This run uses the IHP SG13G2 PDK with a modified .lib file. The gates' delay, capacitance and power values were changed, so the results differ from those of the original IHP SG13G2. The other PDK files (.lef, .gds, wire RC) are unchanged.

==> config.mk <==
export PLATFORM = ihp-sg13g2
export DESIGN_NAME = halt_ctl
export DESIGN_NICKNAME = d
export VERILOG_FILES = /design/src/rtl/halt_ctl.sv
export SDC_FILE = /design/constraint.sdc
export NUM_CORES = 1
export LEC_CHECK = 0
export BUFFER_PORTS_ARGS = -buffer_cell sg13g2_buf_4
export CORE_MARGIN = 17
export CORE_UTILIZATION = 50
export CTS_CLUSTER_SIZE = 6
export DETAILED_ROUTE_END_ITERATION = 16
export HOLD_SLACK_MARGIN = 0.03
export LIB_FILES = /design/modified/sg13g2_stdcell_typ_1p20V_25C.lib
export PLACE_DENSITY = 0.79
export SLEW_MARGIN = 30
export SYNTH_ARGS = -nofsm -noshare
export SYNTH_HDL_FRONTEND = slang
export SYNTH_SLANG_ARGS = --single-unit
==> constraint.sdc <==
create_clock -name clk -period 1.8 [get_ports clk]
set_input_delay 0.18 -clock clk [delete_from_list [all_inputs] [get_ports clk]]
set_output_delay 0.18 -clock clk [all_outputs]
set_load 0.01 [all_outputs]
==> src/rtl/halt_ctl.sv <==
// Halt controller: counts retired instructions, drains after a halt retires, then strobes isHalt once.
// Latency: isHalt rises DRAIN_CYCLES+2 cycles after the halt retires (plus mem_busy hold cycles); forced halts strobe next cycle.
// Backpressure: mem_busy freezes drain progress; W_v outside RUN is ignored; watchdogs force a halt on stall/timeout.
module halt_ctl #(
  parameter int DRAIN_CYCLES = 4,
  parameter int STALL_LIMIT  = 1000,
  parameter int MAX_CYCLES   = 100000,
  parameter int CW           = 32
) (
  input  logic          clk,
  input  logic          reset,
  input  logic          W_v,
  input  logic          W_halt,
  input  logic          mem_busy,
  input  logic [CW-1:0] cycle,
  output logic          isHalt,
  output logic          halted,
  output logic [31:0]   retired,
  output logic          stall_err,
  output logic          timeout,
  output logic [1:0]    state
);

  localparam int IW = $clog2(STALL_LIMIT) + 1;
  localparam int DW = $clog2(DRAIN_CYCLES) + 1;

  localparam logic [1:0] S_RUN   = 2'd0;
  localparam logic [1:0] S_DRAIN = 2'd1;
  localparam logic [1:0] S_HALT  = 2'd2;
  localparam logic [1:0] S_DONE  = 2'd3;

  localparam logic [IW-1:0] IDLE_LAST  = IW'(STALL_LIMIT - 1);
  localparam logic [IW-1:0] IDLE_MAX   = IW'(STALL_LIMIT);
  localparam logic [DW-1:0] DRAIN_INIT = DW'(DRAIN_CYCLES);
  localparam logic [CW-1:0] CYC_LAST   = CW'(MAX_CYCLES - 1);

  logic [1:0]    state_q, state_d;
  logic [31:0]   retired_q, retired_d;
  logic [IW-1:0] idle_q, idle_d;
  logic [DW-1:0] drain_q, drain_d;
  logic          stall_err_q, stall_err_d;
  logic          timeout_q, timeout_d;

  // Event qualifiers shared by the next-state and counter logic.
  logic timeout_hit, halt_ret, stall_hit;
  assign timeout_hit = (cycle >= CYC_LAST);
  assign halt_ret    = W_v & W_halt;
  assign stall_hit   = ~W_v & (idle_q == IDLE_LAST);

  // State and counter registers; synchronous reset aborts any epoch without a strobe.
  always_ff @(posedge clk) begin
    if (reset) begin
      state_q     <= S_RUN;
      retired_q   <= '0;
      idle_q      <= '0;
      drain_q     <= '0;
      stall_err_q <= 1'b0;
      timeout_q   <= 1'b0;
    end else begin
      state_q     <= state_d;
      retired_q   <= retired_d;
      idle_q      <= idle_d;
      drain_q     <= drain_d;
      stall_err_q <= stall_err_d;
      timeout_q   <= timeout_d;
    end
  end

  // Next state: timeout beats a retiring halt, which beats the stall watchdog.
  always_comb begin
    state_d = state_q;
    case (state_q)
      S_RUN: begin
        if (timeout_hit)    state_d = S_HALT;
        else if (halt_ret)  state_d = S_DRAIN;
        else if (stall_hit) state_d = S_HALT;
      end
      S_DRAIN: begin
        if (timeout_hit)                         state_d = S_HALT;
        else if (!mem_busy && (drain_q == '0))   state_d = S_HALT;
      end
      S_HALT:  state_d = S_DONE;
      default: state_d = S_DONE;
    endcase
  end

  // Counters and sticky cause flags; only RUN counts retires, only DRAIN consumes the drain budget.
  always_comb begin
    retired_d   = retired_q;
    idle_d      = idle_q;
    drain_d     = drain_q;
    stall_err_d = stall_err_q;
    timeout_d   = timeout_q;
    case (state_q)
      S_RUN: begin
        if (W_v && (retired_q != 32'hFFFF_FFFF)) retired_d = retired_q + 32'd1;
        if (W_v)                    idle_d = '0;
        else if (idle_q != IDLE_MAX) idle_d = idle_q + 1'b1;
        if (timeout_hit)    timeout_d   = 1'b1;
        else if (halt_ret)  drain_d     = DRAIN_INIT;
        else if (stall_hit) stall_err_d = 1'b1;
      end
      S_DRAIN: begin
        if (timeout_hit) timeout_d = 1'b1;
        else if (!mem_busy && (drain_q != '0)) drain_d = drain_q - 1'b1;
      end
      default: ;
    endcase
  end

  // Outputs decoded purely from registers.
  always_comb begin
    isHalt    = (state_q == S_HALT);
    halted    = state_q[1];
    retired   = retired_q;
    stall_err = stall_err_q;
    timeout   = timeout_q;
    state     = state_q;
  end

endmodule

==> ihp-sg13g2_excerpts/config.mk <==
# Some lines of ihp-sg13g2/config.mk
# A value set with ?= is a default, which the design's own settings replace.
export DONT_USE_CELLS += \
sg13g2_lgcp_1 \
sg13g2_sighold \
sg13g2_slgcp_1 \
sg13g2_dfrbp_2
export IO_PLACER_V ?= Metal2
export IO_PLACER_H ?= Metal3
export CORE_MARGIN ?= 17.5
export PLACE_DENSITY ?= 0.65
export MIN_ROUTING_LAYER    ?= Metal2
export MAX_ROUTING_LAYER    ?= Metal5
==> ihp-sg13g2_excerpts/tech.lef <==
# Some lines of ihp-sg13g2/lef/sg13g2_tech.lef
LAYER Metal2
  TYPE ROUTING ;
  DIRECTION VERTICAL ;
  PITCH 0.48 ;
  WIDTH 0.20 ;
END Metal2
LAYER Metal3
  TYPE ROUTING ;
  DIRECTION HORIZONTAL ;
  PITCH 0.42 ;
  WIDTH 0.20 ;
END Metal3
LAYER Metal4
  TYPE ROUTING ;
  DIRECTION VERTICAL ;
  PITCH 0.48 ;
  WIDTH 0.20 ;
END Metal4
LAYER Metal5
  TYPE ROUTING ;
  DIRECTION HORIZONTAL ;
  PITCH 0.42 ;
  WIDTH 0.20 ;
END Metal5
# Some lines of ihp-sg13g2/lef/sg13g2_stdcell.lef
SITE CoreSite
  CLASS CORE ;
  SIZE 0.48 BY 3.78 ;
END CoreSite
==> ihp-sg13g2_excerpts/setRC.tcl <==
# Some lines of ihp-sg13g2/setRC.tcl
# Resistance in kohm and capacitance in pF, per um of wire. Final timing uses extracted values instead.
set_layer_rc -layer Metal2 -resistance 2.53519E-03 -capacitance 1.69121E-04
set_layer_rc -layer Metal3 -resistance 1.54329E-03 -capacitance 1.82832E-04
set_layer_rc -layer Metal4 -resistance 6.31424E-04 -capacitance 1.66454E-04
set_layer_rc -layer Metal5 -resistance 6.84051E-04 -capacitance 8.57431E-05
set_wire_rc -signal -resistance 2.07259E-03 -capacitance 1.73072E-04
set_wire_rc -clock -resistance 2.48603E-03 -capacitance 1.44812E-04
==> ihp-sg13g2_excerpts/modified/cells.lib <==
/* Modified .lib (not the original IHP SG13G2 values) */
/* An excerpt, not the whole library; the values are the modified ones that the flow read. It holds,
   for a selection of cell families, the type with the most instances after synthesis. Some cells of
   the worst setup path after layout are included. Some of that path's arcs have their delay table,
   with only the index points near the path's slews and loads. The other tables are samples, cut to
   their first index points. Other cells, attributes and tables are omitted. */
/* /design/modified/sg13g2_stdcell_typ_1p20V_25C.lib (modified) */
library (sg13g2_stdcell_typ_1p20V_25C) {
  delay_model : table_lookup;
  capacitive_load_unit (1,pf);
  leakage_power_unit : "1pW";
  time_unit : "1ns";
  voltage_unit : "1V";
  input_threshold_pct_fall : 50;
  input_threshold_pct_rise : 50;
  nom_voltage : 1.2;
  output_threshold_pct_fall : 50;
  output_threshold_pct_rise : 50;
  slew_lower_threshold_pct_fall : 20;
  slew_lower_threshold_pct_rise : 20;
  slew_upper_threshold_pct_fall : 80;
  slew_upper_threshold_pct_rise : 80;
  power_lut_template (POWER_7x7ds1) {
    variable_1 : input_transition_time;
    variable_2 : total_output_net_capacitance;
  }
  lu_table_template (TIMING_DELAY_7x7ds1) {
    variable_1 : input_net_transition;
    variable_2 : total_output_net_capacitance;
  }
  power_lut_template (passive_POWER_7x1ds1) {
    variable_1 : input_transition_time;
  }
  cell (sg13g2_a21oi_1) {
    area : 9.072;
    cell_leakage_power : 165.992;
    pin (Y) {
      direction : "output";
      function : "!((A1*A2)+B1)";
    }
    pin (A1) {
      direction : "input";
      capacitance : 0.00343587;
      rise_capacitance : 0.00340395;
      fall_capacitance : 0.00346779;
    }
    pin (A2) {
      direction : "input";
      capacitance : 0.00347642;
      rise_capacitance : 0.00352923;
      fall_capacitance : 0.0034236;
    }
    pin (B1) {
      direction : "input";
      capacitance : 0.00328125;
      rise_capacitance : 0.00336163;
      fall_capacitance : 0.00320088;
    }
  }
  cell (sg13g2_a21oi_2) {
    area : 14.5152;
    pin (Y) {
      direction : "output";
      function : "!((A1*A2)+B1)";
      timing () {
        related_pin : "A2";
        timing_sense : negative_unate;
        timing_type : combinational;
        cell_fall (TIMING_DELAY_7x7ds1) {
          index_1 ("0.0186, 0.0966, 0.174");
          index_2 ("0.001, 0.0468, 0.078");
          values ( \
            "0.0545716, 0.184819, 0.270767", \
            "0.0920587, 0.234918, 0.321548", \
            "0.116093, 0.278157, 0.368371" \
          );
        }
      }
    }
    pin (A1) {
      direction : "input";
      capacitance : 0.00662687;
      rise_capacitance : 0.00656425;
      fall_capacitance : 0.00668947;
    }
    pin (A2) {
      direction : "input";
      capacitance : 0.00693152;
      rise_capacitance : 0.00703535;
      fall_capacitance : 0.00682769;
    }
    pin (B1) {
      direction : "input";
      capacitance : 0.00642973;
      rise_capacitance : 0.00659108;
      fall_capacitance : 0.00626836;
    }
  }
  cell (sg13g2_and3_1) {
    area : 12.7008;
    cell_leakage_power : 199.46;
    pin (X) {
      direction : "output";
      function : "(A*B*C)";
      timing () {
        related_pin : "A";
        timing_sense : positive_unate;
        timing_type : combinational;
        cell_rise (TIMING_DELAY_7x7ds1) {
          index_1 ("0.0186, 0.0966, 0.174");
          index_2 ("0.001, 0.0234");
          values ( \
            "0.104284, 0.191989", \
            "0.141172, 0.229469", \
            "0.168025, 0.258102" \
          );
        }
      }
    }
    pin (A) {
      direction : "input";
      capacitance : 0.00225679;
      rise_capacitance : 0.00225045;
      fall_capacitance : 0.00226312;
    }
    pin (B) {
      direction : "input";
      capacitance : 0.00223782;
      rise_capacitance : 0.00227531;
      fall_capacitance : 0.00220034;
    }
    pin (C) {
      direction : "input";
      capacitance : 0.00224501;
      rise_capacitance : 0.00229318;
      fall_capacitance : 0.00219683;
    }
  }
  cell (sg13g2_buf_1) {
    area : 7.2576;
    cell_leakage_power : 169.888;
    pin (X) {
      direction : "output";
      function : "A";
      timing () {
        related_pin : "A";
        timing_sense : positive_unate;
        timing_type : combinational;
        cell_rise (TIMING_DELAY_7x7ds1) {
          index_1 ("0.3294, 0.6408");
          index_2 ("0.039, 0.0648, 0.108");
          values ( \
            "0.226491, 0.292373, 0.402803", \
            "0.268748, 0.334546, 0.444565" \
          );
        }
      }
    }
    pin (A) {
      direction : "input";
      capacitance : 0.00264817;
      rise_capacitance : 0.00268249;
      fall_capacitance : 0.00261384;
    }
  }
  cell (sg13g2_dfrbpq_1) {
    area : 48.9888;
    cell_leakage_power : 658.566;
    pin (Q) {
      direction : "output";
      function : "IQ";
      timing () {
        related_pin : "CLK";
        timing_sense : non_unate;
        timing_type : rising_edge;
        cell_rise (TIMING_DELAY_7x7ds1) {
          index_1 ("0.0186, 0.0966, 0.174");
          index_2 ("0.0234, 0.039");
          values ( \
            "0.170598, 0.203951", \
            "0.199971, 0.233413", \
            "0.219643, 0.253077" \
          );
        }
      }
    }
    pin (CLK) {
      direction : "input";
      capacitance : 0.00324053;
      rise_capacitance : 0.00347414;
      fall_capacitance : 0.00296797;
      internal_power () {
        rise_power (passive_POWER_7x1ds1) {
          index_1 ("0.0186, 0.0966, 0.174");
          values ( \
            "0.0131457, 0.012686, 0.0127174" \
          );
        }
      }
    }
    pin (D) {
      direction : "input";
      capacitance : 0.00166096;
      rise_capacitance : 0.00164915;
      fall_capacitance : 0.00167277;
    }
    pin (RESET_B) {
      direction : "input";
      capacitance : 0.00595139;
      rise_capacitance : 0.00596301;
      fall_capacitance : 0.0059417;
    }
    ff (IQ,IQN) {
      clear : "RESET_B'";
      clocked_on : "CLK";
      next_state : "D";
    }
  }
  cell (sg13g2_inv_1) {
    area : 5.4432;
    cell_leakage_power : 103.955;
    pin (Y) {
      direction : "output";
      function : "!(A)";
      timing () {
        related_pin : "A";
        timing_sense : negative_unate;
        timing_type : combinational;
        cell_rise (TIMING_DELAY_7x7ds1) {
          index_1 ("0.0186, 0.0966, 0.174");
          index_2 ("0.001, 0.0234, 0.039");
          values ( \
            "0.0156292, 0.0645216, 0.0973841", \
            "0.0302734, 0.096808, 0.13098", \
            "0.0375891, 0.122383, 0.16054" \
          );
        }
      }
    }
    pin (A) {
      direction : "input";
      capacitance : 0.00240866;
      rise_capacitance : 0.00245213;
      fall_capacitance : 0.0023652;
    }
  }
  cell (sg13g2_mux2_1) {
    area : 18.144;
    cell_leakage_power : 364.582;
    pin (X) {
      direction : "output";
      function : "(!S*A0)+(S*A1)";
      timing () {
        related_pin : "A0";
        timing_sense : positive_unate;
        timing_type : combinational;
        cell_rise (TIMING_DELAY_7x7ds1) {
          index_1 ("0.0186, 0.0966");
          index_2 ("0.001, 0.0234");
          values ( \
            "0.0598771, 0.1134", \
            "0.0867929, 0.140568" \
          );
        }
      }
      internal_power () {
        related_pin : "S";
        rise_power (POWER_7x7ds1) {
          index_1 ("0.0186, 0.0966, 0.174");
          index_2 ("0.001, 0.0234, 0.039");
          values ( \
            "0.0149767, 0.0156047, 0.01565", \
            "0.014826, 0.0154221, 0.0155185", \
            "0.0147745, 0.0152538, 0.0153554" \
          );
        }
      }
    }
    pin (A0) {
      direction : "input";
      capacitance : 0.00255811;
      rise_capacitance : 0.00259717;
      fall_capacitance : 0.00251903;
    }
    pin (A1) {
      direction : "input";
      capacitance : 0.00265384;
      rise_capacitance : 0.00269275;
      fall_capacitance : 0.00261493;
    }
    pin (S) {
      direction : "input";
      capacitance : 0.00464629;
      rise_capacitance : 0.00468886;
      fall_capacitance : 0.00460371;
    }
  }
  cell (sg13g2_nand2_1) {
    area : 7.2576;
    cell_leakage_power : 122.681;
    pin (Y) {
      direction : "output";
      function : "!(A*B)";
    }
    pin (A) {
      direction : "input";
      capacitance : 0.00323224;
      rise_capacitance : 0.00327896;
      fall_capacitance : 0.00318553;
    }
    pin (B) {
      direction : "input";
      capacitance : 0.00333549;
      rise_capacitance : 0.00346755;
      fall_capacitance : 0.00320342;
    }
  }
  cell (sg13g2_nand4_1) {
    area : 10.8864;
    pin (Y) {
      direction : "output";
      function : "!(A*B*C*D)";
      timing () {
        related_pin : "B";
        timing_sense : negative_unate;
        timing_type : combinational;
        cell_fall (TIMING_DELAY_7x7ds1) {
          index_1 ("0.0186, 0.0966");
          index_2 ("0.001, 0.0234, 0.039");
          values ( \
            "0.058403, 0.204342, 0.304656", \
            "0.0796257, 0.230604, 0.33141" \
          );
        }
      }
    }
    pin (A) {
      direction : "input";
      capacitance : 0.00321555;
      rise_capacitance : 0.00325077;
      fall_capacitance : 0.00318033;
    }
    pin (B) {
      direction : "input";
      capacitance : 0.00337158;
      rise_capacitance : 0.00347982;
      fall_capacitance : 0.00326333;
    }
    pin (C) {
      direction : "input";
      capacitance : 0.00339256;
      rise_capacitance : 0.00351503;
      fall_capacitance : 0.00327009;
    }
    pin (D) {
      direction : "input";
      capacitance : 0.00335926;
      rise_capacitance : 0.00349582;
      fall_capacitance : 0.00322271;
    }
  }
  cell (sg13g2_nor2_1) {
    area : 7.2576;
    cell_leakage_power : 99.5082;
    pin (Y) {
      direction : "output";
      function : "!(A+B)";
      internal_power () {
        related_pin : "B";
        rise_power (POWER_7x7ds1) {
          index_1 ("0.0186, 0.0966, 0.174");
          index_2 ("0.001, 0.0234, 0.039");
          values ( \
            "0.00236173, 0.00280347, 0.00280612", \
            "0.00227354, 0.00253567, 0.00257322", \
            "0.00243646, 0.00251228, 0.00253241" \
          );
        }
      }
    }
    pin (A) {
      direction : "input";
      capacitance : 0.00322312;
      rise_capacitance : 0.00319291;
      fall_capacitance : 0.00325333;
    }
    pin (B) {
      direction : "input";
      capacitance : 0.0030942;
      rise_capacitance : 0.00317234;
      fall_capacitance : 0.00301606;
    }
  }
  cell (sg13g2_nor4_2) {
    area : 21.7728;
    pin (Y) {
      direction : "output";
      function : "!(A+B+C+D)";
      timing () {
        related_pin : "A";
        timing_sense : negative_unate;
        timing_type : combinational;
        cell_rise (TIMING_DELAY_7x7ds1) {
          index_1 ("0.0186, 0.0966");
          index_2 ("0.001, 0.0468");
          values ( \
            "0.140117, 0.486504", \
            "0.172192, 0.519271" \
          );
        }
      }
    }
    pin (A) {
      direction : "input";
      capacitance : 0.00610441;
      rise_capacitance : 0.00603389;
      fall_capacitance : 0.00617492;
    }
    pin (B) {
      direction : "input";
      capacitance : 0.00606019;
      rise_capacitance : 0.0060418;
      fall_capacitance : 0.00607857;
    }
    pin (C) {
      direction : "input";
      capacitance : 0.00601238;
      rise_capacitance : 0.00604216;
      fall_capacitance : 0.00598261;
    }
    pin (D) {
      direction : "input";
      capacitance : 0.00586601;
      rise_capacitance : 0.0060618;
      fall_capacitance : 0.00567022;
    }
  }
  cell (sg13g2_o21ai_1) {
    area : 9.072;
    cell_leakage_power : 105.111;
    pin (Y) {
      direction : "output";
      function : "!((A1+A2)*B1)";
      timing () {
        related_pin : "A1";
        timing_sense : negative_unate;
        timing_type : combinational;
        cell_rise (TIMING_DELAY_7x7ds1) {
          index_1 ("0.0186, 0.0966");
          index_2 ("0.001, 0.0234, 0.039");
          values ( \
            "0.0534732, 0.178902, 0.264787", \
            "0.0762786, 0.204826, 0.290938" \
          );
        }
      }
    }
    pin (A1) {
      direction : "input";
      capacitance : 0.00330412;
      rise_capacitance : 0.0033949;
      fall_capacitance : 0.00321334;
    }
    pin (A2) {
      direction : "input";
      capacitance : 0.00327379;
      rise_capacitance : 0.00345699;
      fall_capacitance : 0.00309059;
    }
    pin (B1) {
      direction : "input";
      capacitance : 0.00314544;
      rise_capacitance : 0.00323363;
      fall_capacitance : 0.00305725;
    }
  }
  cell (sg13g2_or4_1) {
    area : 14.5152;
    cell_leakage_power : 94.3228;
    pin (X) {
      direction : "output";
      function : "(A+B+C+D)";
      timing () {
        related_pin : "A";
        timing_sense : positive_unate;
        timing_type : combinational;
        cell_fall (TIMING_DELAY_7x7ds1) {
          index_1 ("0.174, 0.3294");
          index_2 ("0.001, 0.0234, 0.039");
          values ( \
            "0.212887, 0.293453, 0.331569", \
            "0.23881, 0.321357, 0.360137" \
          );
        }
      }
    }
    pin (A) {
      direction : "input";
      capacitance : 0.00333833;
      rise_capacitance : 0.00335532;
      fall_capacitance : 0.00332134;
    }
    pin (B) {
      direction : "input";
      capacitance : 0.00322132;
      rise_capacitance : 0.0032666;
      fall_capacitance : 0.00317606;
    }
    pin (C) {
      direction : "input";
      capacitance : 0.00317906;
      rise_capacitance : 0.00324483;
      fall_capacitance : 0.00311331;
    }
    pin (D) {
      direction : "input";
      capacitance : 0.00307315;
      rise_capacitance : 0.00320768;
      fall_capacitance : 0.00293863;
    }
  }
  cell (sg13g2_tiehi) {
    area : 7.2576;
    cell_leakage_power : 91.1638;
    pin (L_HI) {
      direction : "output";
      function : "1";
    }
  }
  cell (sg13g2_xnor2_1) {
    area : 14.5152;
    cell_leakage_power : 204.505;
    pin (Y) {
      direction : "output";
      function : "!(A^B)";
      timing () {
        related_pin : "A";
        timing_sense : non_unate;
        timing_type : combinational;
        cell_rise (TIMING_DELAY_7x7ds1) {
          index_1 ("0.0186, 0.0966, 0.174");
          index_2 ("0.001, 0.0234, 0.039");
          values ( \
            "0.0435169, 0.149132, 0.221078", \
            "0.0655502, 0.174866, 0.247103", \
            "0.0792378, 0.197094, 0.269954" \
          );
        }
      }
    }
    pin (A) {
      direction : "input";
      capacitance : 0.00584666;
      rise_capacitance : 0.00588118;
      fall_capacitance : 0.00581214;
    }
    pin (B) {
      direction : "input";
      capacitance : 0.00529184;
      rise_capacitance : 0.00531399;
      fall_capacitance : 0.00526969;
    }
  }
}
Results with the modified .lib:
# Word-level counts from Yosys, hierarchy flattened
# Cells that the tools add are included.
# word_totals
ff_bits	50
in_bits	37
word_cells	55
out_inout_bits	38
# classes
muxes	13
n_reduce_logical	16
n_addsub	3
eq_ne	11
bitwise	5
order_cmp	1
# ops
operator	n
adder 32 x 1 -> 32 bit (second input constant)	1
greater-or-equal comparator 32 x 17 -> 1 bit (second input constant)	1
!= test 32 bit (second input constant)	1
2-to-1 mux 11 bit	2
2-to-1 mux 3 bit	4
adder 11 x 1 -> 11 bit (second input constant)	1
equality test 11 x 10 -> 1 bit (second input constant)	1
!= test 11 x 10 -> 1 bit (second input constant)	1
2-to-1 mux 2 bit	5
!= test 2 bit (second input constant)	4
AND reduction 2 bit	4
case mux 3 bit (2 select lines)	1
AND reduction 5 bit	1
!= test 4 bit (second input constant)	1
case mux 2 bit (2 select lines)	1
AND reduction 4 bit	1
nonzero test 2 bit	2
logical AND 1 bit	3
logical NOT 3 bit	1
!= test 3 bit (second input constant)	1
inverter 1 bit	3
nonzero test 3 bit	1
subtractor 3 x 1 -> 3 bit (second input constant)	1
AND 1 bit	2
other kinds (5)	5

# Longest topological paths before layout
# depth
depth_word	6
mapped_depth	7
mapped_depth_nobuf	5

# Least setup slack after synthesis
# No wires, ideal clock.
# synth_path
kind	register -> register
from	register retired_q[4], in the netlist retired[4]
to	register retired_q[8], in the netlist retired[8]
stages_incl_launch_ff	7
path_buffers	1
synth_period_minus_slack_ps	1440
arrival_time_ps	1339
setup_slack_ps	360
setup_time_ps	102
required_ps	1698
path_cell_list	dfrbpq_1 > nand4_1 > or4_1 > nor4_2 > buf_8 > o21ai_1 > a21oi_2
# synth_between
elab_chain_cells	3
elab_cells_between_ends	4
cone_classes	1 x add/sub; 1 x eq/ne; 2 x reduce/logical
# synth_lines
element	line_no	text
start: declaration	38	logic [31:0] retired_q, retired_d;
start signal: assignment	61	retired_q <= retired_d;
parallel branches: the longest is 3 deep, another holds adder 32 x 1 -> 32 bit	n/a	
# Parallel ways; which one is timed is not known.
# A chain may end at the register's enable or synchronous reset.

# Worst setup path after layout
# Ends and elaborated chain as after synthesis.

# Cells and area after synthesis, for the excerpt's cell types
# synth_cell_usage
lib_cell	n	area_um2
dfrbpq_1	50	2449.4
nor2_1	42	304.8
inv_1	22	119.8
nand2_1	20	145.2
o21ai_1	19	172.4
nand4_1	16	174.2
mux2_1	15	272.2
buf_1	12	87.1
a21oi_1	11	99.8
xnor2_1	8	116.1
or4_1	7	101.6
a21oi_2	5	72.6
and3_1	4	50.8
nor4_2	1	21.8
tiehi	1	7.3
other types (19)	95	1043.2
total	328	5238.1

# Slew, load and delay along the final worst setup path
# Loads are pin plus wire capacitance. Wire resistance can move a delay away from a plain table lookup.
# layout_path_start
kind	register -> register
launch_clock_arrival_ns	0.2220
# layout_path_arcs
lib_cell	arc	edges	input_wire_delay_ns	input_transition_ns	fanout	load_cap_pF	arc_delay_ns
dfrbpq_1	CLK to Q	rise to rise	0.0000	0.0510	5	0.0251	0.1862
nand4_1	B to Y	rise to fall	0.0002	0.0830	4	0.0171	0.1836
or4_1	A to X	fall to fall	0.0002	0.1782	5	0.0236	0.2946
nor4_2	A to Y	fall to rise	0.0002	0.0964	5	0.0260	0.3613
buf_1	A to X	rise to rise	0.0004	0.3528	8	0.0441	0.2424
or3_2	B to X	rise to rise	0.0003	0.1708	1	0.0095	0.1440
a21oi_2	A2 to Y	rise to fall	0.0001	0.0354	1	0.0038	0.0708
# layout_path_end
arrival_time_ns	1.7064
required_ns	1.9239
setup_slack_ns	0.2175

Results with the modified .lib:
==> metrics.yaml <==
synth_top_flop_cell: "dfrbpq_1"
final_common_cell: "buf_4"
syn_area_sq_um: 5238
ctsHoldBuffers: 0
setup_ws_ns: 0.2175
grt_pass1_vias: 2734
setup_violations: 0
ys_ff_latch: 50
min_path_type: "in2reg"
final_core_util_pct: 68.87
drv_fanout: 0
avgSynthCellArea_sq_um: 15.97
min_to: "retired[20]"
crit_family: "simple AND/OR/NAND/NOR gates"
diodes: 0
clock_path_buffers: 2
worstHoldPathCells: 3
cts-root-buf: "buf_4"
via_per_inst: 5.584
taps: 0
reg2reg_depth: 6
crit_path_end_kind: "flip-flop"
grt_pass1_wl_microns: 16810
status: "completed"
dieArea_sq_um: 18590
final.period_utilization_pct: 87.91
cp-start-kind: "flip-flop"
rr_endpoint: "retired[8]"
grt_setup_unrepaired: "false"
instances_no_fill: 473
fin_setup_tns_ns: 0
worst-endpoint-arrival_ns: 1.71
cts_setup_buffers: 0
fin_total_pwr_w: 0.002688
fillers: 509
first_iter_violations: 218
worstPathRequired_ns: 1.92
final_nets: 506
numCtsBuffers: 9
ff2ff_setup_slack_ns: 0.22
dp_slack_ns: 0.2269
reg2reg_from: "retired[4]"
power.leakage_nw: 341.8
gp_congestion: 0.4805
wl_metal2_microns: 6200
cap_violations: 0
ant_nets: 0
drive_gt1_share_pct: 22.83
io_pins: 75
area_growth_pct: 31.49
final_cell_mix: "buf_4 (83), dfrbpq_1 (50), tiehi (50)"
overflow: 0
yosys_warnings: 1
fp-row-count: 26
worstPathMaxFanout: 8
dpl.cell_count: 458
grt.total_usage_pct: 8.069
crit_slowest_cell: "nor4_2"
h-tree-depth: 3
dr_wl_metal4_microns: 180
tritoncts: "done"
clock_sinks: 50
max_freq_mhz: 631.9
final.setup_skew_ns: 0.005435
fp.coreArea_sq_um: 10000
power_density_nw_per_um2: 390.2
worstMarginPinSlew_ns: 0.4041
drv_slew: 0
finalCriticalPeriod_ns: 1.582
drt-pass1-iter-count: 4
irDropWorstVdd_v: 0.004499
grt_max_degree: 9
holdCritStartpoint: "reset"
clkLatencyLatePin_ns: 0.22
die_w_microns: 136.4
cts_resized: 0
slew_headroom_pct: 83.88
die_height_microns: 136.4
avgRoutedWirePerCell_microns: 22.18
wl_metal3_microns: 4110
ys_seq_area_share_pct: 46.76
num_vias: 2641
drc_errors: 0
postRouteWirelength_microns: 10490
hpwlAfterDp_microns: 8493
critical_path.max_stage_delay_ns: 0.36
antenna_found_initial: 0
ys_types: 34
synth_cells: 328
crit_type: "reg2reg"
clk_pin_slew_worst_paths_ns: 0.05
start_util_pct: 52.38
port_buffers: 74
cp_cell_sequence: "nand4_1 > or4_1 > nor4_2 > buf_1 > or3_2 > a21oi_2"
top_layer: "Metal4"
crit_buf_inv: 1
finalHoldViolCount: 0
[how the worst max path moves through the flow]
stage                     startpoint          to  slack, ns  cells past startpoint
after floorplan           retired[4]  retired[8]       0.36                      6
after global placement    retired[3]  retired[9]       0.27                      6
after detailed placement  retired[4]  retired[8]       0.23                      6
after CTS                 retired[4]  retired[8]       0.22                      6
after global routing      retired[4]  retired[9]       0.11                      6
final                     retired[4]  retired[8]       0.22                      6
[state kept, by name, indices dropped and copies added, names as in the netlist]
| name | count |
|---|---|
| drain_q | 3 |
| idle_q | 11 |
| retired | 32 |
| stall_err | 1 |
| state | 2 |
| timeout | 1 |
[cells in the mapped netlist (2+ instances only)]
cell type | instances | area (sq um)
or4_1 | 7 | 101.6
and3_1 | 4 | 50.80
a21o_1 | 2 | 25.40
nand2_1 | 20 | 145.2
a221oi_1 | 2 | 29.03
buf_1 | 12 | 87.09
nor2b_1 | 15 | 136.1
nor4_1 | 13 | 141.5
and2_1 | 4 | 36.29
inv_1 | 22 | 119.8
nor2_1 | 42 | 304.8
xnor2_1 | 8 | 116.1
mux2_1 | 15 | 272.2
a21oi_1 | 11 | 99.79
or3_1 | 5 | 63.50
nor3_1 | 17 | 154.2
and4_1 | 3 | 43.55
nand4_1 | 16 | 174.2
nor3_2 | 6 | 97.98
xor2_1 | 2 | 29.03
nand3_1 | 13 | 117.9
o21ai_1 | 19 | 172.4
dfrbpq_1 | 50 | 2449
or2_1 | 2 | 18.14
a21oi_2 | 5 | 72.58
or3_2 | 5 | 72.58
[metrics by stage]
stage	hold WS, ns	area [sq um]
after floorplan	0.2184	5594
after global placement	0.2328	6702
after detailed placement	0.2376	6702
after CTS	0.1763	6887
after global routing	0.1709	6887
final	0.1840	6887
[report_power, final]
part           switching, W  internal (W)
Clock              0.000280      0.000447
Combinational     0.0000611      0.000102
Sequential       0.00000631       0.00179
Total              0.000348       0.00234
[worst reg2reg max path, delay by kind of cell, from the launching register on]
kind / cells / stage delay [ns]
AO/OA/AOI/OAI: 1 / 0.07
buffers and inverters: 1 / 0.24
flip-flops: 1 / 0.19
AND/OR/NAND/NOR: 4 / 0.97
[metal layers]
layer | GRT usage (%) | vias to the layer above
Metal5 | 0 | -
Metal4 | 0.2037 | 0
Metal3 | 11.28 | 40
Metal2 | 22.12 | 1168
Metal1 | - | 1433
[cells by family (layout without fill, tap and decap cells)]
kind of cell | after synthesis | count (layout) | share of synthesized area (%)
compound gates | 40 | 40 | 7.828
xor+xnor | 10 | 10 | 2.771
buf+inv | 35 | 131 | 4.399
flops | 50 | 50 | 46.76
mux | 15 | 15 | 5.196
other cells | 1 | 50 | 0.1386
simple gates | 177 | 177 | 32.91
[cell type report]
| class | instances | area, sq um | share of cell area (%) |
|---|---|---|---|
| Clock buffer | 15 | 185.1 | 2.687 |
| Inverter | 22 | 119.8 | 1.739 |
| Multi-Input combinational cell | 242 | 2551 | 37.04 |
| Sequential cell | 50 | 2449 | 35.56 |
| Tie cell | 50 | 362.9 | 5.269 |
| Timing Repair Buffer | 94 | 1219 | 17.70 |
No activity file was read; power rests on OpenSTA's default activity.
